<file path="src/rtl/tlp_f2c_dma_writer.sv">
// FPGA->CPU DMA writer: packs a 64-bit stream into 3DW memory-write TLPs
// aimed at a circular host buffer, posting the write pointer after each chunk.
`timescale 1ns/1ps
module tlp_f2c_dma_writer #(
  parameter int TLPSIZE_NBITS   = 7,
  parameter int CHUNKSIZE_NBITS = 9,
  parameter int SIZE_NBITS      = 12,
  localparam int PTR_W = SIZE_NBITS - CHUNKSIZE_NBITS
) (
  input  logic             pcieClk_in,
  input  logic             pcieReset_in,
  input  logic [15:0]      cfgBusDev_in,
  input  logic             enable_in,
  input  logic [29:0]      f2cBase_in,
  input  logic [29:0]      mtrBase_in,
  input  logic [PTR_W-1:0] rdPtr_in,
  input  logic [63:0]      f2cData_in,
  input  logic             f2cValid_in,
  output logic             f2cReady_out,
  output logic [63:0]      tx_data_out,
  output logic             tx_valid_out,
  input  logic             tx_ready_in,
  output logic             tx_sop_out,
  output logic             tx_eop_out,
  output logic [PTR_W-1:0] wrPtr_out
);

  localparam int TLP_DW = 2 ** (TLPSIZE_NBITS - 2);
  localparam int TLP_QW = TLP_DW / 2;
  localparam int TLPS_PER_CHUNK = 2 ** (CHUNKSIZE_NBITS - TLPSIZE_NBITS);
  localparam int CHUNK_DW = 2 ** (CHUNKSIZE_NBITS - 2);
  localparam int IDX_W = (CHUNKSIZE_NBITS > TLPSIZE_NBITS) ?
                         (CHUNKSIZE_NBITS - TLPSIZE_NBITS) : 1;
  localparam int QW_W = TLPSIZE_NBITS - 2;

  localparam logic [2:0] FMT_H3DW_WITHDATA = 3'b010;
  localparam logic [4:0] TYPE_MEM_RW_REQ   = 5'b00000;

  localparam logic [9:0]       DATA_LEN = 10'(TLP_DW);
  localparam logic [QW_W-1:0]  LAST_QW  = QW_W'(TLP_QW - 1);
  localparam logic [IDX_W-1:0] LAST_IDX = IDX_W'(TLPS_PER_CHUNK - 1);
  localparam logic [29:0]      CHUNK_STRIDE = 30'(CHUNK_DW);
  localparam logic [29:0]      TLP_STRIDE   = 30'(TLP_DW);

  typedef enum logic [2:0] {
    IDLE, HDR0, HDR1, BODY, TAIL, MTR0, MTR1
  } state_t;

  state_t           state;
  logic [PTR_W-1:0] wr_ptr;
  logic [IDX_W-1:0] tlp_idx;
  logic [31:0]      hold;
  logic [QW_W-1:0]  qw_cnt;

  logic        full;
  logic        tx_fire;
  logic [29:0] dma_addr;

  // Write0 QW: lower DW is the fmt/type/length word, upper DW the ID/BE word.
  function automatic logic [63:0] wr0_qw(
    input logic [9:0]  len,
    input logic [3:0]  last_be,
    input logic [15:0] req_id
  );
    return {req_id, 8'h00, last_be, 4'hF,
            FMT_H3DW_WITHDATA, TYPE_MEM_RW_REQ,
            8'h00, 6'b000000, len};
  endfunction

  assign full     = (wr_ptr + PTR_W'(1)) == rdPtr_in;
  assign tx_fire  = tx_valid_out && tx_ready_in;
  assign dma_addr = f2cBase_in
                  + 30'(wr_ptr) * CHUNK_STRIDE
                  + 30'(tlp_idx) * TLP_STRIDE;
  assign wrPtr_out = wr_ptr;

  always_comb begin
    tx_valid_out = 1'b0;
    tx_sop_out   = 1'b0;
    tx_eop_out   = 1'b0;
    tx_data_out  = '0;
    f2cReady_out = 1'b0;
    unique case (state)
      IDLE: ;
      HDR0: begin
        tx_valid_out = 1'b1;
        tx_sop_out   = 1'b1;
        tx_data_out  = wr0_qw(DATA_LEN, 4'hF, cfgBusDev_in);
      end
      HDR1: begin
        tx_valid_out = f2cValid_in;
        f2cReady_out = tx_ready_in;
        tx_data_out  = {f2cData_in[31:0], dma_addr, 2'b00};
      end
      BODY: begin
        tx_valid_out = f2cValid_in;
        f2cReady_out = tx_ready_in;
        tx_data_out  = {f2cData_in[31:0], hold};
      end
      TAIL: begin
        tx_valid_out = 1'b1;
        tx_eop_out   = 1'b1;
        tx_data_out  = {32'h0, hold};
      end
      MTR0: begin
        tx_valid_out = 1'b1;
        tx_sop_out   = 1'b1;
        tx_data_out  = wr0_qw(10'd1, 4'h0, cfgBusDev_in);
      end
      MTR1: begin
        tx_valid_out = 1'b1;
        tx_eop_out   = 1'b1;
        tx_data_out  = {32'(wr_ptr), mtrBase_in, 2'b00};
      end
      default: ;
    endcase
  end

  always_ff @(posedge pcieClk_in or posedge pcieReset_in) begin
    if (pcieReset_in) begin
      state   <= IDLE;
      wr_ptr  <= '0;
      tlp_idx <= '0;
      hold    <= '0;
      qw_cnt  <= '0;
    end else begin
      unique case (state)
        IDLE: begin
          // a started chunk always runs to completion
          if (tlp_idx != '0 || (enable_in && !full))
            state <= HDR0;
        end
        HDR0: begin
          if (tx_fire)
            state <= HDR1;
        end
        HDR1: begin
          if (tx_fire) begin
            hold   <= f2cData_in[63:32];
            qw_cnt <= QW_W'(1);
            state  <= (TLP_QW == 1) ? TAIL : BODY;
          end
        end
        BODY: begin
          if (tx_fire) begin
            hold   <= f2cData_in[63:32];
            qw_cnt <= qw_cnt + QW_W'(1);
            if (qw_cnt == LAST_QW)
              state <= TAIL;
          end
        end
        TAIL: begin
          if (tx_fire) begin
            if (tlp_idx == LAST_IDX) begin
              tlp_idx <= '0;
              wr_ptr  <= wr_ptr + PTR_W'(1);
              state   <= MTR0;
            end else begin
              tlp_idx <= tlp_idx + IDX_W'(1);
              state   <= HDR0;
            end
          end
        end
        MTR0: begin
          if (tx_fire)
            state <= MTR1;
        end
        MTR1: begin
          if (tx_fire)
            state <= IDLE;
        end
        default: state <= IDLE;
      endcase
    end
  end

endmodule

</file>
<file path="config.mk">
export PLATFORM = ihp-sg13g2
export DESIGN_NAME = tlp_f2c_dma_writer
export DESIGN_NICKNAME = d
export VERILOG_FILES = /design/src/rtl/tlp_f2c_dma_writer.sv
export SDC_FILE = /design/constraint.sdc
export NUM_CORES = 1
export LEC_CHECK = 0
export ABC_AREA = 1
export BUFFER_PORTS_ARGS = -buffer_cell sg13g2_buf_4
export CORE_ASPECT_RATIO = 0.9
export CORE_MARGIN = 35
export CORE_UTILIZATION = 50
export DETAILED_ROUTE_END_ITERATION = 10
export PLACE_DENSITY = 0.95
export SLEW_MARGIN = 10
export SYNTH_ARGS = -nofsm -noshare
export SYNTH_HDL_FRONTEND = slang
export SYNTH_SLANG_ARGS = --single-unit
</file>
<file path="constraint.sdc">
create_clock -name pcieClk_in -period 5.8 [get_ports pcieClk_in]
set_input_delay 0.58 -clock pcieClk_in [delete_from_list [all_inputs] [get_ports pcieClk_in]]
set_output_delay 0.58 -clock pcieClk_in [all_outputs]
set_load 0.1 [all_outputs]
</file>
==> results of run 1 <==
state kept, by name, indices dropped and copies added (netlist names):
name	flops
hold	32
qw_cnt	5
state	3
tlp_idx	2
wrPtr_out	3
report_power, final:
group | internal (uW) | switching [uW]
clock | 58.6 | 69.1
sequential | 621 | 70.1
combinational | 485 | 1280
total | 1160 | 1420
synth_stat cells (5+ instances only):
| cell | instances |
|---|---|
| a21oi_1 | 21 |
| a22oi_1 | 30 |
| buf_1 | 17 |
| dfrbpq_1 | 45 |
| inv_1 | 67 |
| mux2_1 | 26 |
| nand2_1 | 70 |
| nand2_2 | 5 |
| nand2b_1 | 12 |
| nand3_1 | 25 |
| nand4_1 | 6 |
| nor2_1 | 31 |
| nor2b_1 | 11 |
| o21ai_1 | 46 |
| xnor2_1 | 7 |
| xor2_1 | 5 |
area by class of cell:
| cell class | count | share of cell area, % |
|---|---|---|
| Timing Repair Buffer | 247 | 37.04 |
| Multi-Input combinational cell | 307 | 33.14 |
| Sequential cell | 45 | 24.20 |
| Inverter | 67 | 4.003 |
| Clock buffer | 9 | 1.434 |
| Clock inverter | 3 | 0.1792 |
logic make-up (layout without fill, tap and decap cells):
kind of cell           count (synthesis)  count (layout)  synth area share [%]
buffers and inverters                 86             326                 9.496
multiplexers                          26              26                 8.175
flip-flops                            45              45                 38.20
AO/OA/AOI/OAI                        100             100                 16.87
XOR/XNOR                              12              12                 3.019
AND/OR/NAND/NOR                      169             169                 24.24
layer usage:
metal	up-vias	global-route usage (%)	wire (microns)
Metal2	1790	26.57	13440
Metal5	-	0	54
Metal4	4	0.6357	1176
Metal3	178	12.48	8316
Metal1	1964	-	-
per-stage QoR:
stage / worst slack [ns] / hold slack [ns] / util [%]
2_1_floorplan: 2.331 / 0.2692 / -
3_3_place_gp: 2.447 / 0.2799 / 80.85
3_5_place_dp: 2.273 / 0.2890 / 80.85
4_1_cts: 2.263 / 0.3020 / 82.18
5_1_grt: 1.908 / 0.3230 / 82.18
6_report: 2.177 / 0.3011 / 82.18
worst max-delay path, cell delays in order:
cell and delay (ns):
buf_4 0.08, nand2_2 0.06, o21ai_1 0.19, nand2_2 0.10, nand2_2 0.05, nand2_2 0.07, nand2_2 0.06, nand4_1 0.20
nor3_2 0.21, nand4_1 0.27, nor3_2 0.17, nand4_1 0.25, nor3_2 0.21, nand3_1 0.16, nand3_1 0.09, nand3_1 0.11
buf_4 0.17
path summary, 6_finish.rpt:
| kind | from | end | slack (ns) | cells past startpoint |
|---|---|---|---|---|
| worst min-delay path | hold[1] | hold[1] | 0.30 | 2 |
| max in group asynchronous | pcieReset_in | wrPtr_out[1] | 4.35 | 5 |
| worst max register to register | state[0] | hold[0] | 3.77 | 10 |
| min in group asynchronous | pcieReset_in | hold[27] | 0.66 | 2 |
| worst min register to register | hold[1] | hold[1] | 0.30 | 2 |
| worst max-delay path | f2cBase_in[5] | tx_data_out[30] | 2.18 | 17 |
==> results.json, run 1 <==
{
  "io_pins": 219,
  "start_util_pct": 52.06,
  "post_dp_cell_area_sq_um": 8963,
  "post-synth-top-area-cell": "dfrbpq_1",
  "finalPower_uw": 2585,
  "min_period_ns": 3.623,
  "cts_buffers": 9,
  "critical_path.endpoint_type": "output port",
  "cts.path.max_buffers": 2,
  "place_inst": 666,
  "worstPathRequired_ns": 5.22,
  "globalplace.congestion": 0.5781,
  "finalNetCount": 825,
  "path_class": "in2out",
  "drc": 0,
  "synth_seq_cells": 45,
  "cts-root-buf": "buf_4",
  "crit_path_start_kind": "input pin",
  "finalHoldViolations": 0,
  "syn_to_final_growth_pct": 57.84,
  "tritoncts": "done",
  "cap_viol_max_count": 0,
  "cts_resized": 0,
  "finalMaxSlewViolations": 0,
  "final_common_cell": "buf_4",
  "syn_inst": 438,
  "synth_seq_area_share_pct": 38.20,
  "grt_pass1_vias": 3878,
  "drtIter0Drc": 216,
  "insertion_delay_ns": 0.23,
  "synthTopCellsByArea": "dfrbpq_1 38%, nand2_1 8.8%, mux2_1 8.2%",
  "grt_pass1_wl_microns": 31940,
  "syn_nets": 586,
  "regArea_sq_um": 2205,
  "ant_nets": 0,
  "max_clock_freq_mhz": 276.0,
  "ys.flop_type": "dfrbpq_1",
  "fill_cells": 415,
  "cts_max_level": 3,
  "cp_max_fo": 5,
  "final_cell_area_sq_um": 9110,
  "worst_ep_arrival_time_ns": 3.04,
  "routed_via_density": 5.805,
  "coreArea_sq_um": 11090,
  "diodes": 0,
  "synth_area_sq_um": 5772,
  "clkTransAtPathRegs_ns": 0.04,
  "via_count": 3936,
  "slew_headroom_pct": 83.93,
  "track_usage_pct": 9.481,
  "hpwl_microns": 20570,
  "die_width_microns": 183.3,
  "numPortBuffers": 218,
  "p_leak_uw": 0.2210,
  "syn_area_per_cell_sq_um": 13.18,
  "antenna_found_initial": 0,
  "instances_no_fill": 678,
  "tightest_slew_ns": 0.4030,
  "finalSetupTns_ns": 0,
  "wl_per_cell_microns": 33.90,
  "holdBufCountCts": 0,
  "drive_above_1_share_pct": 34.96,
  "status": "complete, no violations",
  "numClockSinks": 45,
  "cts_setup_buffers": 0,
  "final_cell_mix": "227 x buf_4, 70 x inv_1, 70 x nand2_1, 46 x o21ai_1, 45 x dfrbpq_1",
  "rsz0062_at_grt": "false",
  "netlist.area_leader.share_pct": 38.20,
  "tap_cells": 0,
  "ys_warn_count": 1,
  "synth_cell_types": 24,
  "peakVddDrop_mv": 4.052,
  "wl_microns": 22990,
  "grt_overflow": 0,
  "hold_class": "reg2reg",
  "min_period_over_period_pct": 62.46,
  "powerDensity_nw_per_um2": 283.7,
  "rows": 26,
  "multi_input_area_sq_um": 3019,
  "drv_fanout": 0,
  "clock_skew_ns": 0.006012,
  "die_area_sq_um": 31510,
  "grt_max_degree": 9,
  "finalSetupViolCount": 0,
  "firstDrtPassIters": 4,
  "die_h_microns": 171.9
}
Note: power is estimated with default switching activity, not from simulation.
==> inputs of run 2 (changes only) <==
--- a/config.mk
+++ b/config.mk
@@ -9,9 +9,9 @@
 export BUFFER_PORTS_ARGS = -buffer_cell sg13g2_buf_4
 export CORE_ASPECT_RATIO = 0.9
 export CORE_MARGIN = 35
-export CORE_UTILIZATION = 50
+export CORE_UTILIZATION = 46
 export DETAILED_ROUTE_END_ITERATION = 10
-export PLACE_DENSITY = 0.95
+export PLACE_DENSITY = 0.9
 export SLEW_MARGIN = 10
 export SYNTH_ARGS = -nofsm -noshare
 export SYNTH_HDL_FRONTEND = slang
==> constraint.sdc (replaced) <==
create_clock -name pcieClk_in -period 3.55 [get_ports pcieClk_in]
set_input_delay 0.355 -clock pcieClk_in [delete_from_list [all_inputs] [get_ports pcieClk_in]]
set_output_delay 0.355 -clock pcieClk_in [all_outputs]
set_load 0.1 [all_outputs]
==> results.json, run 2 (synthesis gave the netlist of run 1 again) <==
{
  "peakVddDrop_mv": 9.155,
  "tap_cells": 0,
  "largest_register_ffs": 32,
  "io_pins": 219,
  "rsz0062_at_grt": "false",
  "final_cell_area_sq_um": 9117,
  "powerDensity_nw_per_um2": 462.9,
  "wl_per_cell_microns": 33.54,
  "ant_nets": 0,
  "final_cell_mix": "227 x buf_4, 70 x inv_1, 70 x nand2_1, 46 x o21ai_1, 45 x dfrbpq_1",
  "regArea_sq_um": 2205,
  "die_area_sq_um": 33150,
  "hold_class": "in2reg",
  "crit_family": "simple AND/OR/NAND/NOR gates",
  "drv_fanout": 0,
  "finalHoldViolations": 0,
  "top_register": "hold",
  "slew_headroom_pct": 84.40,
  "r2r_setup_slack_ns": 1.60,
  "path_buf_inv": 1,
  "p_sw_share_pct": 54.90,
  "drtIter0Drc": 265,
  "coreArea_sq_um": 12000,
  "grt_max_degree": 9,
  "finalSetupViolCount": 0,
  "slowest_delay_ns": 0.32,
  "die_width_microns": 188.1,
  "die_h_microns": 176.3,
  "finalMaxSlewViolations": 0,
  "cts_max_level": 3,
  "via_count": 3916,
  "cap_viol_max_count": 0,
  "whs_endpoint": "hold[4]",
  "track_usage_pct": 8.878,
  "cts_buffers": 9,
  "post_dp_cell_area_sq_um": 8970,
  "cp_max_fo": 8,
  "cts-root-buf": "buf_4",
  "diodes": 0,
  "max_clock_freq_mhz": 311.0,
  "tritoncts": "done",
  "wl_microns": 22780,
  "r2r_end": "hold[3]",
  "p_clk_share_pct": 4.9,
  "fill_cells": 539,
  "hpwl_microns": 20410,
  "cp_cell_sequence": "xor2_1, nand2_2, nand2_2, nand2_2, nand2_2, nand4_1, nor3_2, nand4_1, nor3_2, nand4_1, nor3_2, nand3_1, nand2_1, nand3_1, nand2_1, buf_4",
  "grt_overflow": 0,
  "min_period_ns": 3.215,
  "drive_above_1_share_pct": 34.90,
  "insertion_delay_ns": 0.23,
  "worst_ep_arrival_time_ns": 2.86,
  "slowest_stage": "dfrbpq_1",
  "drc": 0,
  "power_frac_seq_pct": 26.8,
  "status": "complete, no violations",
  "p_leak_uw": 0.2674,
  "switchingPower_uw": 2317,
  "firstDrtPassIters": 5,
  "finalSetupTns_ns": 0,
  "numClockSinks": 45,
  "multi_input_area_sq_um": 3019,
  "path_common_cell": "nand2_2",
  "start_util_pct": 48.09,
  "rows": 27,
  "worstPathRequired_ns": 3.19,
  "critical_path.endpoint_type": "output port",
  "clkTransAtPathRegs_ns": 0.04,
  "clock_skew_ns": 0.004374,
  "intPower_uw": 1903,
  "reg.largest.list": "hold x32, qw_cnt x5",
  "finalNetCount": 826,
  "final_common_cell": "buf_4",
  "syn_to_final_growth_pct": 57.97,
  "hp-start": "f2cData_in[36]",
  "routed_via_density": 5.767,
  "holdWs_ns": 0.3019,
  "tightest_slew_ns": 0.3912,
  "grt_pass1_wl_microns": 32000,
  "p_comb_share_pct": 68.4,
  "globalplace.congestion": 0.5894,
  "crit-reg2reg-launch": "state[0]",
  "min_period_over_period_pct": 90.56,
  "crit_path_start_kind": "register",
  "rr_worst_depth": 11,
  "cts_resized": 0,
  "grt_pass1_vias": 3814,
  "cts.path.max_buffers": 2,
  "path_class": "reg2out",
  "hold_depth": 3,
  "holdBufCountCts": 0,
  "numPortBuffers": 218,
  "antenna_found_initial": 0,
  "cts_setup_buffers": 0,
  "finalPower_uw": 4220
}
[run 2: changes by cell type in the layout (fill, tap and decap cells not counted)]
cell   change
buf_1      +1
[run 2: power by group through the flow]
stage                     clock, uW  sequential (uW)  combinational (uW)
after floorplan                   0             1140                2030
final                           206             1130                2890
after global routing            229             1150                3010
after CTS                       212             1130                2890
after global placement            0             1130                2840
after detailed placement          0             1140                2890
[run 2: per-layer routing]
metal	vias to the layer above	global-route usage, %	wire length, microns
Metal5	-	0	0
Metal4	0	0.1445	690
Metal3	119	11.99	8468
Metal2	1833	24.89	13620
Metal1	1964	-	-
[run 2: worst reg2reg max path: stages (launching register included)]
cell and delay, ns:
dfrbpq_1 0.25, inv_1 0.10, nor2_1 0.28, inv_1 0.15, nand2_1 0.10, nand2_1 0.08
buf_1 0.19, buf_1 0.20, buf_1 0.18, buf_1 0.16, nor2_1 0.09, a21oi_1 0.05
[run 2: final cells by class]
cell class,instances,area share [%]
Clock buffer,9,1.433
Inverter,67,4.000
Clock inverter,3,0.1791
Timing Repair Buffer,248,37.09
Multi-Input combinational cell,307,33.11
Sequential cell,45,24.18
[run 2: worst max path at each step]
| stage | startpoint | depth (start not counted) | to | slack (ns) |
|---|---|---|---|---|
| 5_1_grt | wrPtr_out[0] | 16 | tx_data_out[29] | 0.07 |
| 2_1_floorplan | wrPtr_out[0] | 15 | tx_data_out[30] | 0.31 |
| 3_5_place_dp | f2cBase_in[5] | 18 | tx_data_out[29] | 0.52 |
| 6_report | wrPtr_out[0] | 16 | tx_data_out[29] | 0.34 |
| 3_3_place_gp | f2cBase_in[5] | 18 | tx_data_out[31] | 0.68 |
| 4_1_cts | wrPtr_out[0] | 16 | tx_data_out[29] | 0.39 |
[run 2: through the flow]
step / util [%] / cells / setup slack (ns)
2_1_floorplan: - / 438 / 0.3055
3_3_place_gp: 74.74 / 667 / 0.6781
3_5_place_dp: 74.74 / 667 / 0.5164
4_1_cts: 75.96 / 679 / 0.3940
5_1_grt: 75.96 / 679 / 0.06820
6_report: 75.96 / 679 / 0.3350
